### config.mk
export PLATFORM = ihp-sg13g2
export DESIGN_NAME = arm_reg_scoreboard
export DESIGN_NICKNAME = d
export VERILOG_FILES = /design/src/rtl/arm_reg_scoreboard.sv
export SDC_FILE = /design/constraint.sdc
export NUM_CORES = 1
export LEC_CHECK = 0
export BUFFER_PORTS_ARGS = -buffer_cell sg13g2_buf_2
export CORE_ASPECT_RATIO = 2
export CORE_MARGIN = 18
export CORE_UTILIZATION = 52
export CTS_CLUSTER_DIAMETER = 60
export DETAILED_ROUTE_END_ITERATION = 12
export GPL_TIMING_DRIVEN = 0
export PLACE_DENSITY = 0.71
export SETUP_SLACK_MARGIN = 0.5
export SLEW_MARGIN = 10
export SYNTH_ARGS = -nofsm -noshare
export SYNTH_HDL_FRONTEND = slang
export SYNTH_SLANG_ARGS = --single-unit
### constraint.sdc
create_clock -name clk -period 3.6 [get_ports clk]
set_clock_uncertainty 0.15 [all_clocks]
set_input_delay 0.72 -clock clk [delete_from_list [all_inputs] [get_ports clk]]
set_output_delay 0.72 -clock clk [all_outputs]
set_load 0.01 [all_outputs]
### src/rtl/arm_reg_scoreboard.sv
// Per-register pending-write scoreboard for the 5-stage ARM pipeline.
// ID records each issued register write, WB retires it, and the branch-flush
// path kills squashed writes. ID asks whether its source operands are still
// waiting on an in-flight write and receives a combinational stall request.
module arm_reg_scoreboard #(
  parameter int REG_W    = 4,
  parameter int NUM_REGS = 16,
  parameter int CNT_W    = 2,
  parameter int TOT_W    = 6
) (
  input  logic                clk,
  input  logic                rst,
  input  logic                issue_valid,
  input  logic                issue_wb_en,
  input  logic [REG_W-1:0]    issue_dest,
  output logic                issue_ready,
  input  logic                retire_valid,
  input  logic [REG_W-1:0]    retire_dest,
  input  logic                kill_valid,
  input  logic [REG_W-1:0]    kill_dest,
  input  logic [REG_W-1:0]    src1,
  input  logic [REG_W-1:0]    src2,
  input  logic                has_two_src,
  output logic                hazard_detected,
  output logic [NUM_REGS-1:0] pending,
  output logic [TOT_W-1:0]    outstanding,
  output logic                overflow_err,
  output logic                underflow_err
);

  localparam logic [CNT_W-1:0] MAX_CNT = '1;

  logic [CNT_W-1:0]    cnt_q [NUM_REGS];
  logic [CNT_W-1:0]    cnt_d [NUM_REGS];
  logic [NUM_REGS-1:0] pending_q, pending_d;
  logic [TOT_W-1:0]    outstanding_q, outstanding_d;
  logic                overflow_q, overflow_d;
  logic                underflow_q, underflow_d;

  logic                issue_req;
  logic                inc_eff;
  logic                issue_hit_ret;
  logic                issue_hit_kill;
  logic                ret_src1, ret_src2;
  logic                busy_src1, busy_src2;

  // Issue admission: a saturated counter only accepts another write when a
  // retire or kill to the same register frees a slot on this same edge.
  always_comb begin
    issue_req      = issue_valid & issue_wb_en;
    issue_hit_ret  = retire_valid & (retire_dest == issue_dest);
    issue_hit_kill = kill_valid & (kill_dest == issue_dest);
    issue_ready    = !((cnt_q[issue_dest] == MAX_CNT) && !issue_hit_ret && !issue_hit_kill);
    inc_eff        = issue_req & issue_ready;
  end

  // Stall request: a source is busy if writes remain pending after any
  // same-cycle WB retire (WB forwards through the register file). Kills do
  // not count here, and the issuing instruction never hazards on itself.
  always_comb begin
    ret_src1        = retire_valid & (retire_dest == src1);
    ret_src2        = retire_valid & (retire_dest == src2);
    busy_src1       = cnt_q[src1] > CNT_W'(ret_src1);
    busy_src2       = cnt_q[src2] > CNT_W'(ret_src2);
    hazard_detected = busy_src1 | (has_two_src & busy_src2);
  end

  // Next-state for every counter plus the aggregate total and sticky errors.
  // Decrements are applied retire first, then kill; any decrement that would
  // go below zero is dropped on its own while the others still apply.
  always_comb begin : next_state
    logic [CNT_W:0] avail;
    logic [CNT_W:0] after_ret;
    logic [CNT_W:0] after_kill;
    logic           inc_r, ret_r, kill_r;
    logic           ret_ok, kill_ok;
    logic [1:0]     dec_total;
    logic           uflow;

    // NOTE: every variable gets a default before any conditional use so the
    // block stays purely combinational and no latch is inferred.
    avail      = '0;
    after_ret  = '0;
    after_kill = '0;
    inc_r      = 1'b0;
    ret_r      = 1'b0;
    kill_r     = 1'b0;
    ret_ok     = 1'b0;
    kill_ok    = 1'b0;
    dec_total  = '0;
    uflow      = 1'b0;
    pending_d  = '0;

    for (int r = 0; r < NUM_REGS; r++) begin
      inc_r  = inc_eff & (issue_dest == REG_W'(r));
      ret_r  = retire_valid & (retire_dest == REG_W'(r));
      kill_r = kill_valid & (kill_dest == REG_W'(r));

      // One extra bit absorbs a saturated count plus an issue that is
      // offset by a decrement to the same register.
      avail      = {1'b0, cnt_q[r]} + (CNT_W + 1)'(inc_r);
      ret_ok     = ret_r & (avail != '0);
      after_ret  = avail - (CNT_W + 1)'(ret_ok);
      kill_ok    = kill_r & (after_ret != '0);
      after_kill = after_ret - (CNT_W + 1)'(kill_ok);

      cnt_d[r]     = after_kill[CNT_W-1:0];
      pending_d[r] = (after_kill != '0);
      dec_total    = dec_total + 2'(ret_ok) + 2'(kill_ok);
      uflow        = uflow | (ret_r & ~ret_ok) | (kill_r & ~kill_ok);
    end

    outstanding_d = outstanding_q + TOT_W'(inc_eff) - TOT_W'(dec_total);
    overflow_d    = overflow_q | (issue_req & ~issue_ready);
    underflow_d   = underflow_q | uflow;
  end

  // State registers; reset forgets every in-flight write immediately.
  always_ff @(posedge clk or negedge rst) begin
    if (!rst) begin
      // NOTE: the counter array is architectural state, not a data memory,
      // so each entry is reset explicitly to guarantee an empty scoreboard.
      for (int r = 0; r < NUM_REGS; r++) begin
        cnt_q[r] <= '0;
      end
      pending_q     <= '0;
      outstanding_q <= '0;
      overflow_q    <= 1'b0;
      underflow_q   <= 1'b0;
    end else begin
      // NOTE: non-blocking assignments keep every flop sampling pre-edge values.
      for (int r = 0; r < NUM_REGS; r++) begin
        cnt_q[r] <= cnt_d[r];
      end
      pending_q     <= pending_d;
      outstanding_q <= outstanding_d;
      overflow_q    <= overflow_d;
      underflow_q   <= underflow_d;
    end
  end

  assign pending       = pending_q;
  assign outstanding   = outstanding_q;
  assign overflow_err  = overflow_q;
  assign underflow_err = underflow_q;

endmodule

Word level (Yosys, flattened, before mapping)
Index checks and enable logic that the tools add are counted.
{ "totals": {"out_inout_bits": 26, "register_bits": 56} }
{ "op_classes": {"order_cmp": 5, "bitwise_logic": 189, "n_addsub": 81, "mux": 9, "n_reduce_logical": 56, "n_eq_ne": 50} }
{ "op_table": {"columns": ["operator", "count"], "rows": [
  ["nonzero test 3 bit", 48],
  ["AND 1 bit", 120],
  ["== test 4 bit, second input constant", 24],
  ["subtractor 3 x 1 -> 3 bit", 32],
  ["adder 2 x 1 -> 2 bit", 30],
  ["adder 2 x 1 -> 3 bit", 16],
  ["== test 4 x 3 -> 1 bit, second input constant", 12],
  ["OR 1 bit", 34],
  ["inverter 1 bit", 32],
  ["binary-select mux 2 bit (select 4 bit)", 3],
  ["== test 4 x 2 -> 1 bit, second input constant", 6],
  ["== test 4 bit", 4],
  ["greater-or-equal comparator 5 bit, second input constant", 3],
  ["inverter 4 -> 5 bit", 3],
  ["== test 4 x 1 -> 1 bit, second input constant", 3],
  ["logical NOT 4 bit", 3],
  ["2-to-1 mux 2 bit", 6],
  ["adder 6 x 1 -> 6 bit", 1],
  ["subtractor 6 x 2 -> 6 bit", 1],
  ["> comparator 2 x 1 -> 1 bit", 2],
  ["logical NOT 1 bit", 3],
  ["adder 1 x 1 -> 2 bit", 1],
  ["== test 2 bit, second input constant", 1],
  ["logical AND 1 bit", 2]
]} }

Longest topological paths before layout
Gate-level depths: netlist of the first run.
{ "logic_depth": {"ltp_word": 50, "mapped_depth": 22, "ltp_nobuf": 16} }

Worst setup path before layout of the first run
OpenSTA, ideal clock, no wires.
{ "synth_path": {"path_type": "input to register", "startpoint": "input port issue_dest[0]", "endpoint": "register outstanding_q[5], in the netlist outstanding[5]", "slack_ns": 0.224, "stages": 19, "t_arrival_ns": 3.088, "setup_ns": 0.138, "cell_sequence": "buf_16 -> mux4_1 -> mux2_1 -> mux2_1 -> and3_1 -> buf_8 -> inv_8 -> buf_16 -> a21oi_2 -> a221oi_1 -> a221oi_1 -> xnor2_1 -> mux2_1 -> o21ai_1 -> nand4_1 -> and3_2 -> nor4_2 -> a21oi_1 -> a221oi_1"} }
{ "synth_between": {"elab_chain_len": 48, "elab_cells_between_ends": 176} }
{ "synth_rtl": {"columns": ["element", "line_no", "rtl"], "rows": [
  ["start, declared", "15", "input logic [REG_W-1:0] issue_dest,"],
  ["inverter 4 -> 5 bit (not written as such)", "53", "issue_ready = !((cnt_q[issue_dest] == MAX_CNT) && !issue_hit_ret && !issue_hit_kill);"],
  ["binary-select mux 2 bit (select 4 bit)", "53", null],
  ["2-to-1 mux 2 bit (not written as such) (2 in series)", "53", null],
  ["== test 2 bit", "53", null],
  ["logical AND 1 bit (2 in series)", "53", null],
  ["logical NOT 1 bit", "53", null],
  ["AND 1 bit", "54", "inc_eff = issue_req & issue_ready;"],
  ["AND 1 bit", "95", "inc_r = inc_eff & (issue_dest == REG_W'(r));"],
  ["(+2 left out)", null, null],
  ["AND 1 bit", "102", "ret_ok = ret_r & (avail != '0);"],
  ["subtractor 3 x 1 -> 3 bit", "103", "after_ret = avail - (CNT_W + 1)'(ret_ok);"],
  ["nonzero test 3 bit", "104", "kill_ok = kill_r & (after_ret != '0);"],
  ["AND 1 bit", "104", null],
  ["adder 1 x 1 -> 2 bit", "109", "dec_total = dec_total + 2'(ret_ok) + 2'(kill_ok);"],
  ["adder 2 x 1 -> 2 bit (30 in series)", "109", null],
  ["subtractor 6 x 2 -> 6 bit *", "113", "outstanding_d = outstanding_q + TOT_W'(inc_eff) - TOT_W'(dec_total);"],
  ["named net outstanding_d[5]", "36", "logic [TOT_W-1:0] outstanding_q, outstanding_d;"],
  ["end signal, assigned", "136", "outstanding_q <= outstanding_d;"],
  ["end, declared", "36", null]
]} }
Mark *: on every way through the listed nets, which the timed path passes. The rest lies on a longest branch. The select of a mux whose other input is x is not followed.

Final worst setup path of the first run
{ "layout_path": {"startpoint": "input port issue_dest[0]", "endpoint": "register underflow_q, in the netlist underflow_err"} }
{ "layout_between": {"elab_chain_len": 50, "elab_cells_between_ends": 239} }
{ "layout_rtl": {"columns": ["element", "line_no", "rtl"], "rows": [
  ["inverter 4 -> 5 bit (not written as such)", "53", null],
  ["binary-select mux 2 bit (select 4 bit)", "53", null],
  ["2-to-1 mux 2 bit (not written as such) (2 in series)", "53", null],
  ["== test 2 bit", "53", null],
  ["logical AND 1 bit (2 in series)", "53", null],
  ["logical NOT 1 bit", "53", null],
  ["AND 1 bit", "54", null],
  ["AND 1 bit", "95", null],
  ["(+4 left out)", null, null],
  ["nonzero test 3 bit", "104", null],
  ["AND 1 bit", "104", null],
  ["inverter 1 bit", "110", "uflow = uflow | (ret_r & ~ret_ok) | (kill_r & ~kill_ok);"],
  ["AND 1 bit", "110", null],
  ["OR 1 bit (30 in series)", "110", null],
  ["OR 1 bit *", "110", null],
  ["OR 1 bit *", "115", "underflow_d = underflow_q | uflow;"],
  ["named net underflow_d", "38", "logic underflow_q, underflow_d;"],
  ["end signal, assigned", "138", "underflow_q <= underflow_d;"],
  ["end, declared", "38", null]
]} }
Marked as above.

==> summary.md, run 1 <==
| Metric | Value |
|---|---|
| Worst-Margin Slew | `384.5 ps` |
| Hold Fails Final Rpt | `0` |
| Clock buffer depth | `2` |
| Num Clock Sinks | `56` |
| Layout cell share with drive strength beyond 1 | `13.99%` |
| Max Slew Vio Count | `0` |
| Ys flop type | `dfrbpq_1` |
| Root buf cell | `buf_8` |
| Die width | `143.4 um` |
| Pleak | `606.8 nW` |
| Max transition margin | `84.67%` |
| Yosys top cell area share | `22.87%` |
| Non-filler cells, final | `1108` |
| Top cells by area, synth | `dfrbpq_1 (23%), mux4_1 (7.9%), o21ai_1 (7.1%)` |
| Initial antenna violation count | `0` |
| Synth warn | `1` |
| CTS clock-pin slew for the worst setup and hold paths | `40 ps` |
| Yosys reg bits | `56` |
| # Max-Cap Violations | `0` |
| Final setup fails | `6` |
| Area delta synth->final | `16.17%` |
| Metal4 WL | `7206 um` |
| Vias in the first global route | `7001` |
| Worst Hold Class | `flop to flop` |
| Placed insts | `1015` |
| Top cell by count, worst path | `buf_1` |
| Critical path type | `primary input to flop` |
| Endpoint class of the critical path | `flop` |
| Tap Cells | `0` |
| Post-DR wirelength/cell | `31.25 um` |
| Port Buf Inserts | `36` |
| TritonRoute pass-1 iters | `5` |
| Synth Net Count | `956` |
| Core area | `22660 sq um` |
| Initial Utilization | `52.95%` |
| Max-fanout violation count | `0` |
| H-tree Lvls | `3` |
| Global route overflow | `0` |
| Post-place setup slack | `-847.5 ps` |
| TritonCTS buffer count | `9` |
| HPWL after DPL | `27500 um` |
| Final period utilization | `107.0%` |
| Largest net degree at the start of global routing | `9` |
| Final Cell Area | `13940 sq um` |
| Placed inst area | `12700 sq um` |
| Hold Buf Count CTS | `0` |
| Final TNS setup | `-808.9 ps` |
| Post-synth top area cell | `dfrbpq_1` |
| Sequential cell area | `2743 sq um` |
| Post-synthesis sequential area ratio | `22.87%` |
| WHS | `140.1 ps` |
| Worst Path Arrival | `3770 ps` |
| Worst Hold Depth | `1` |
| Fin worst setup slack | `-250.9 ps` |
| Placer Congestion | `0.5630` |
| Cells after Synth | `929` |
| CP max stage cell | `mux4_1` |
| DR vias/cell | `7.189` |
| First-pass GRT wire length | `50240 um` |
| Iteration-0 DRC Markers | `817` |
| CTS tree | `built` |
| Failing checks | `setup timing` |
| DRC violations left | `0` |
| Post-route ant nets | `0` |
| Final WL | `34620 um` |
| VDD IR-drop max | `2730 uV` |
| Design Power | `3.176 mW` |
| Metal2 Routed Length | `16190 um` |
| CP max FO | `8` |
| Area of the multi-input gates | `8070 sq um` |
| Slowest cell delay on critical path | `230 ps` |
| Post-layout util | `61.51%` |
| R2r worst-path depth | `38` |
| Fmax | `259.7 MHz` |
| Post-layout min period | `3851 ps` |
| RSZ-0062 raised after global routing | `true` |
| CP required | `3520 ps` |
| Height of the chip | `250.8 um` |
| Nets | `1137` |
| Top Layer Used | `Metal5` |
| Site row count | `56` |
| Antenna cell count | `0` |
| Via count | `7965` |
| Metal3 wire length | `11090 um` |
| Total GRT Usage | `12.91%` |
| Synthesized area | `12000 sq um` |
| Critical path launch point type | `primary input` |
| Syn avg cell area | `12.91 sq um` |
| Cell Pwr Density | `227.9 nW/um^2` |
| Netlist cell types | `39` |
| Die area | `35970 sq um` |
| Number of fill cells in the layout | `1330` |
| I/O Pins | `53` |
| Worst skew pair latency | `190 ps` |
| Outcome | `complete, but fails checks` |
==> per-layer routing <==
| layer | vias to the layer above | track usage, % |
|---|---|---|
| Metal4 | 26 | 5.734 |
| Metal2 | 3634 | 33.89 |
| Metal3 | 626 | 14.59 |
| Metal5 | - | 0 |
| Metal1 | 3679 | - |
==> final timing paths <==
kind / to / from / slack, ps
max in group asynchronous: cnt_q[0] / rst / 1960
min: overflow_err / overflow_err / 140
max reg2reg: underflow_err / cnt_q[7] / -20
min reg2reg: overflow_err / overflow_err / 140
min in group asynchronous: pending[8] / rst / 810
max: underflow_err / issue_dest[0] / -250
==> layout make-up <==
class	count	share of cell area [%]
buffer	95	7.968
clock buffer	9	1.523
inverter	36	1.510
multi-input combinational	742	57.91
sequential	56	19.68
timing repair buffer	170	11.40
==> placed cells by master, fill, tap and decap left out, types with 18 or more instances in the layout <==
master and n:
a21o_1 21, a21oi_1 70, a221oi_1 18, a22oi_1 21, and2_1 30, buf_1 145
buf_2 80, buf_4 24, dfrbpq_1 56, inv_1 34, mux4_1 25, nand2_1 55
nand2b_1 31, nand3_1 38, nor2_1 93, nor2b_1 24, nor3_1 41, o21ai_1 94
or2_1 48, xnor2_1 23
==> state kept, by name, indices dropped and copies added (netlist names) <==
signal / cells
cnt_q: 32
pending: 16
outstanding: 6
overflow_err: 1
underflow_err: 1
==> cells by family after synthesis <==
family,count (synthesis),share of synthesized area (%)
mux,37,9.771
xor+xnor,39,4.719
compound gates,228,19.10
simple gates,438,32.87
buf+inv,131,10.68
flops,56,22.87
==> report_power, final <==
group,internal [mW],total [mW],switching (mW)
logic,0.761,1.65,0.891
registers,1.10,1.17,0.0778
clock network,0.185,0.350,0.165
total,2.04,3.18,1.13
==> cell usage after synthesis (3+ instances only) <==
master and count:
nor3_2 4, a22oi_1 21, a221oi_1 18, nand2b_1 31, inv_1 34, mux2_1 11
dfrbpq_1 56, buf_2 20, nor4_1 15, or2_1 48, buf_16 5, and3_1 14
xor2_1 16, a21o_1 21, nand3_1 38, buf_1 50, or3_1 8, nand4_1 13
nor3_1 44, and2_1 30, nor2_1 94, nor2b_1 24, or4_1 3, nand3b_1 7
buf_4 19, a21oi_1 72, and4_1 4, o21ai_1 94, mux4_1 25, xnor2_1 23
nand2_1 57
==> worst max-delay path: cells and delay by family <==
family                 cells  cell delay [ps]
AO/OA/AOI/OAI              2               90
multiplexers               3              510
AND/OR/NAND/NOR            4              410
buffers and inverters     29             2020
==> timing repair <==
| item | in CTS | in global routing |
|---|---|---|
| resized for setup | 37 | 23 |
| setup endpoints to repair | 16 | 9 |
| endpoints found under the hold margin | 0 | 0 |
| setup buffers | 57 | 27 |
| pin swaps | 36 | 25 |
(Power assumes the default switching activity.)
==> run 2: changes to the inputs <==
- MAX_ROUTING_LAYER: unset -> Metal4
==> run 2 against run 1 <==
Design area hardly changed. Non-clock buffer count is 2 higher. Critical endpoint unchanged. Sequential power hardly changed. The run still ends with setup timing unresolved. Register-to-register slack hardly changed. First-iteration DRC count is 2.4% higher.
==> summary.md, run 2 (synthesis gave the netlist of run 1 again) <==
| Metric | Value |
|---|---|
| I/O Pins | `53` |
| CTS tree | `built` |
| Global route overflow | `0` |
| Endpoint class of the critical path | `flop` |
| Vias in the first global route | `7001` |
| Max transition margin | `84.04%` |
| Hold Fails Final Rpt | `0` |
| Die area | `35970 sq um` |
| Iteration-0 DRC Markers | `837` |
| Placed inst area | `12700 sq um` |
| CP max stage cell | `mux4_1` |
| Metal3 wire length | `11280 um` |
| RSZ-0062 raised after global routing | `true` |
| Design Power | `3.176 mW` |
| Area of the multi-input gates | `8074 sq um` |
| Final setup fails | `5` |
| Critical path type | `primary input to flop` |
| Root buf cell | `buf_8` |
| Height of the chip | `250.8 um` |
| Post-layout min period | `3860 ps` |
| Core area | `22660 sq um` |
| Most common cell after layout, fill and taps aside | `buf_1` |
| First-pass GRT wire length | `50390 um` |
| Final Cell Area | `13950 sq um` |
| H-tree Lvls | `3` |
| Post-route ant nets | `0` |
| Slowest cell delay on critical path | `230 ps` |
| Fin worst setup slack | `-259.7 ps` |
| Metal4 WL | `6923 um` |
| Failing checks | `setup timing` |
| Metal2 Routed Length | `16360 um` |
| Fmax | `259.1 MHz` |
| Cell Pwr Density | `227.7 nW/um^2` |
| VDD IR-drop max | `2738 uV` |
| DR vias/cell | `7.167` |
| DRC violations left | `0` |
| Critical path launch point type | `primary input` |
| Port Buf Inserts | `36` |
| Outcome | `complete, but fails checks` |
| Post-place setup slack | `-847.5 ps` |
| Sequential cell area | `2743 sq um` |
| Max-fanout violation count | `0` |
| Placed insts | `1015` |
| Die width | `143.4 um` |
| Worst skew pair latency | `180 ps` |
| CP max FO | `8` |
| Post-DR wirelength/cell | `31.14 um` |
| Clock buffer depth | `2` |
| # Max-Cap Violations | `0` |
| Top cell by count, worst path | `buf_1` |
| HPWL after DPL | `27500 um` |
| Biggest register | `cnt_q` |
| Largest net degree at the start of global routing | `9` |
| Final period utilization | `107.2%` |
| Initial Utilization | `52.95%` |
| Final TNS setup | `-691.3 ps` |
| Total GRT Usage | `17.80%` |
| Initial antenna violation count | `0` |
| Tap Cells | `0` |
| Post-layout util | `61.55%` |
| WHS | `138.4 ps` |
| Max Slew Vio Count | `0` |
| Number of fill cells in the layout | `1331` |
| CP required | `3520 ps` |
| Pleak | `606.0 nW` |
| Num Clock Sinks | `56` |
| TritonCTS buffer count | `9` |
| Placer Congestion | `0.7021` |
| Antenna cell count | `0` |
| Worst Path Arrival | `3780 ps` |
| Via count | `7955` |
| Final WL | `34570 um` |
| Nets | `1139` |
| TritonRoute pass-1 iters | `5` |
| Area delta synth->final | `16.24%` |
| Site row count | `56` |
| Worst-Margin Slew | `400.3 ps` |
| Non-filler cells, final | `1110` |
| Max reg flops | `32` |
| Most frequent cells in the layout | `buf_1 (147), o21ai_1 (94), nor2_1 (93)` |
| Layout cell share with drive strength beyond 1 | `14.05%` |
| CTS clock-pin slew for the worst setup and hold paths | `40 ps` |
| Worst Hold Class | `flop to flop` |
run 2: layout make-up:
class | instances | share of cell area (%)
inverter | 36 | 1.509
clock buffer | 9 | 1.522
buffer | 95 | 7.897
multi-input combinational | 742 | 57.90
timing repair buffer | 172 | 11.50
sequential | 56 | 19.67
run 2: layer usage:
metal   up-vias  part of all wire, %  GRT usage [%]
Metal2     3631                   47          33.55
Metal5        -                    0              -
Metal3      641                   33          14.62
Metal4        0                   20          6.035
Metal1     3683                    -              -
run 2: what timing repair did:
| item | CTS | global route |
|---|---|---|
| hold buffers | 0 | 0 |
| setup endpoints to repair | 16 | 9 |
| setup buffers | 57 | 29 |
| pin swaps | 36 | 30 |
| gates resized for setup | 37 | 25 |
run 2: worst max-delay path: cells and delay by family:
family | cells | cell delay, ps
buffers and inverters | 29 | 2040
AOI/OAI and AO/OA | 2 | 90
muxes | 3 | 510
and+or+nand+nor | 4 | 400
run 2: report_power, final:
| part | switching, mW | internal (mW) | total (mW) |
|---|---|---|---|
| registers | 0.0776 | 1.10 | 1.17 |
| clock network | 0.164 | 0.185 | 0.349 |
| logic | 0.891 | 0.761 | 1.65 |
| total | 1.13 | 2.04 | 3.18 |
run 2: final timing paths:
| kind | cells past startpoint | startpoint | slack [ps] | to |
|---|---|---|---|---|
| max in group asynchronous | 4 | rst | 1950 | cnt_q[0] |
| min reg2reg | 1 | overflow_err | 140 | overflow_err |
| max | 38 | issue_dest[0] | -260 | underflow_err |
| max reg2reg | 38 | cnt_q[22] | -30 | underflow_err |
| min in group asynchronous | 2 | rst | 800 | overflow_err |
| min | 1 | overflow_err | 140 | overflow_err |
==> run 3: changes to the inputs <==
- ABC_AREA: unset -> 1
- PLACE_DENSITY: 0.71 -> 0.72
==> run 3 against run 2 <==
The run still ends with setup timing unresolved. Global-route usage grew 1.5 points. Synthesized cell count grew 3.9%. Critical path type unchanged. Combinational power grew 24%. Largest power group unchanged. Final cell count grew 13%. First-iteration DRC count grew 10%. Synthesized area shrank 13%. Worst hold slack gained 2.4 ps.
==> summary.md, run 3 <==
| Metric | Value |
|---|---|
| Cell Pwr Density | `280.6 nW/um^2` |
| Worst Path Arrival | `5030 ps` |
| Worst skew pair latency | `180 ps` |
| Hold Fails Final Rpt | `0` |
| Initial antenna violation count | `0` |
| CP max FO | `8` |
| Layout cell share with drive strength beyond 1 | `21.23%` |
| CP max stage cell | `nand4_1` |
| Int Power | `2.395 mW` |
| Nets | `1282` |
| GRT Metal3 Usage | `17.02%` |
| Top cells by area, synth | `dfrbpq_1 (26%), nand2_1 (17%), nand3_1 (11%)` |
| Area delta synth->final | `29.55%` |
| Fmax | `195.0 MHz` |
| Final WL | `34250 um` |
| First-pass GRT wire length | `48300 um` |
| Vias in the first global route | `7056` |
| Crit path launch | `issue_dest[1]` |
| Metal2 Use GR | `35.25%` |
| Sequential cell area | `2743 sq um` |
| Ys flop type | `dfrbpq_1` |
| H-tree Lvls | `3` |
| Post-layout min period | `5128 ps` |
| Synthesized area | `10420 sq um` |
| Syn avg cell area | `10.80 sq um` |
| DRC violations left | `0` |
| Critical path launch point type | `primary input` |
| Final setup fails | `13` |
| Iteration-0 DRC Markers | `924` |
| I/O Pins | `53` |
| FF-to-FF setup slack | `-1070 ps` |
| Largest family of logic cells by synthesized area | `simple AND/OR/NAND/NOR gates` |
| Final period utilization | `142.4%` |
| Clock buffer depth | `2` |
| Yosys reg bits | `56` |
| Core area | `19620 sq um` |
| DR vias/cell | `6.435` |
| Max transition margin | `79.29%` |
| Placer Congestion | `0.7138` |
| Initial Utilization | `53.09%` |
| Worst Hold Class | `flop to flop` |
| Global route overflow | `0` |
| Post-synthesis sequential area ratio | `26.33%` |
| Compound-Gate Fraction of Synth Area | `9.837%` |
| Mux cell area share after synthesis | `0%` |
| Final TNS setup | `-13870 ps` |
| Post-DR wirelength/cell | `27.34 um` |
| Global routing Metal4 resource utilization | `6.116%` |
| TritonCTS buffer count | `9` |
| RSZ-0062 raised after global routing | `true` |
| Comb power frac | `53.7%` |
| Failing checks | `setup timing` |
| Worst Setup EP | `underflow_err` |
| Most frequent cells in the layout | `nand2_1 (215), buf_1 (188), nand3_1 (129)` |
| Port Buf Inserts | `40` |
| Reg power frac | `37.2%` |
| Num Clock Sinks | `56` |
| Max reg flops | `32` |
| Site row count | `52` |
| Placed insts | `1028` |
| Die width | `136.1 um` |
| Non-filler cells, final | `1253` |
| Critical path type | `primary input to flop` |
| Cell with the most instances after synthesis | `nand2_1` |
| TritonRoute pass-1 iters | `5` |
| CTS clock-pin slew for the worst setup and hold paths | `40 ps` |
| Synth Net Count | `992` |
| Max Slew Vio Count | `0` |
| R2r worst-path depth | `51` |
| Outcome | `complete, but fails checks` |
| Post-synthesis simple-gate area fraction | `51.05%` |
| Worst r2r src | `cnt_q[15]` |
| Area of the multi-input gates | `6779 sq um` |
| Antenna cell count | `0` |
| Via count | `8063` |
| VDD IR-drop max | `6862 uV` |
| Total GRT Usage | `19.27%` |
| Root buf cell | `buf_8` |
| NetSw | `1.392 mW` |
| Post-synth top area cell | `dfrbpq_1` |
| Die area | `32140 sq um` |
| Tap Cells | `0` |
| Most common cell after layout, fill and taps aside | `nand2_1` |
| Synth warn | `1` |
| Number of fill cells in the layout | `1059` |
| Post-route ant nets | `0` |
| HPWL after DPL | `23990 um` |
| Netlist cell types | `34` |
| Worst-Margin Slew | `519.3 ps` |
| Gr busiest metal | `Metal2` |
| RR Endpoint | `underflow_err` |
| Pleak | `462.1 nW` |
| CP required | `3500 ps` |
| Largest net degree at the start of global routing | `9` |
| Top cell by count, worst path | `buf_1` |
| Biggest register | `cnt_q` |
| Yosys top cell area share | `26.33%` |
| Endpoint class of the critical path | `flop` |
| Clock power share | `9.1%` |
| Xor and xnor area share after synthesis | `1.951%` |
| CTS tree | `built` |
| Slowest cell delay on critical path | `200 ps` |
| Net Sw Frac | `36.74%` |
| Cells after Synth | `965` |
| # Max-Cap Violations | `0` |
| Height of the chip | `236.2 um` |
| Fin worst setup slack | `-1528 ps` |
| Max-fanout violation count | `0` |
| Top cells by count, synth | `nand2_1 (246), inv_1 (129), nand3_1 (129)` |
==> run 3: timing repair <==
item | 4_1_cts | 5_1_grt
setup buffers | 180 | 36
resized for setup | 55 | 96
pin swaps | 57 | 47
hold buffers | 0 | 0
endpoints found under the setup margin | 8 | 14
==> run 3: worst min-delay path by stage <==
stage / from / to / slack (ps) / cells after the start
finish: overflow_err / overflow_err / 140 / 1
global route: overflow_err / overflow_err / 160 / 1
CTS: overflow_err / overflow_err / 140 / 1
detailed placement: overflow_err / overflow_err / 120 / 1
global placement: overflow_err / overflow_err / 120 / 1
floorplan: overflow_err / overflow_err / 140 / 1
==> run 3: cell type report <==
type	count	share of cell area [%]
plain buffers	30	2.863
clock buffers	9	1.573
flip-flops and latches	56	20.33
repair buffers	279	19.41
multi-input cells	746	50.22
inverters	133	5.606
==> run 3: power by group through the flow <==
stage               Combinational (mW)  Clock (mW)  Sequential [mW]
floorplan                        0.910           0             1.37
global placement                  1.26           0             1.41
detailed placement                1.28           0             1.41
CTS                               1.62       0.352             1.41
global route                      2.20       0.372             1.43
finish                            2.04       0.343             1.41
==> run 3: logic make-up after synthesis <==
logic type,count (synthesis)
flip-flops,56
buffers and inverters,163
AO/OA/AOI/OAI,107
XOR/XNOR,14
AND/OR/NAND/NOR,625
==> run 3: critical path: cells and delay by family <==
kind                   cells  cell delay, ps
AND/OR/NAND/NOR           18            1560
buffers and inverters     37            2710
==> run 3: per-stage QoR <==
step / hold slack [ps] / total power [mW] / utilization, % / worst slack, ps / instance area (sq um)
final: 140.8 / 3.787 / 68.78 / -1528 / 13500
after global routing: 164.2 / 4.001 / 68.78 / -1641 / 13500
after CTS: 135.7 / 3.380 / 65.03 / -883.2 / 12760
after detailed placement: 124.7 / 2.693 / 55.85 / -1723 / 10960
after global placement: 124.9 / 2.669 / 55.00 / -1406 / 10790
after floorplan: 141.1 / 2.284 / - / -380.3 / 10430
==> run 3: per-layer routing <==
| metal | wire length, um | vias up |
|---|---|---|
| Metal3 | 11790 | 772 |
| Metal2 | 14930 | 3549 |
| Metal5 | 0 | - |
| Metal4 | 7539 | 0 |
| Metal1 | - | 3742 |
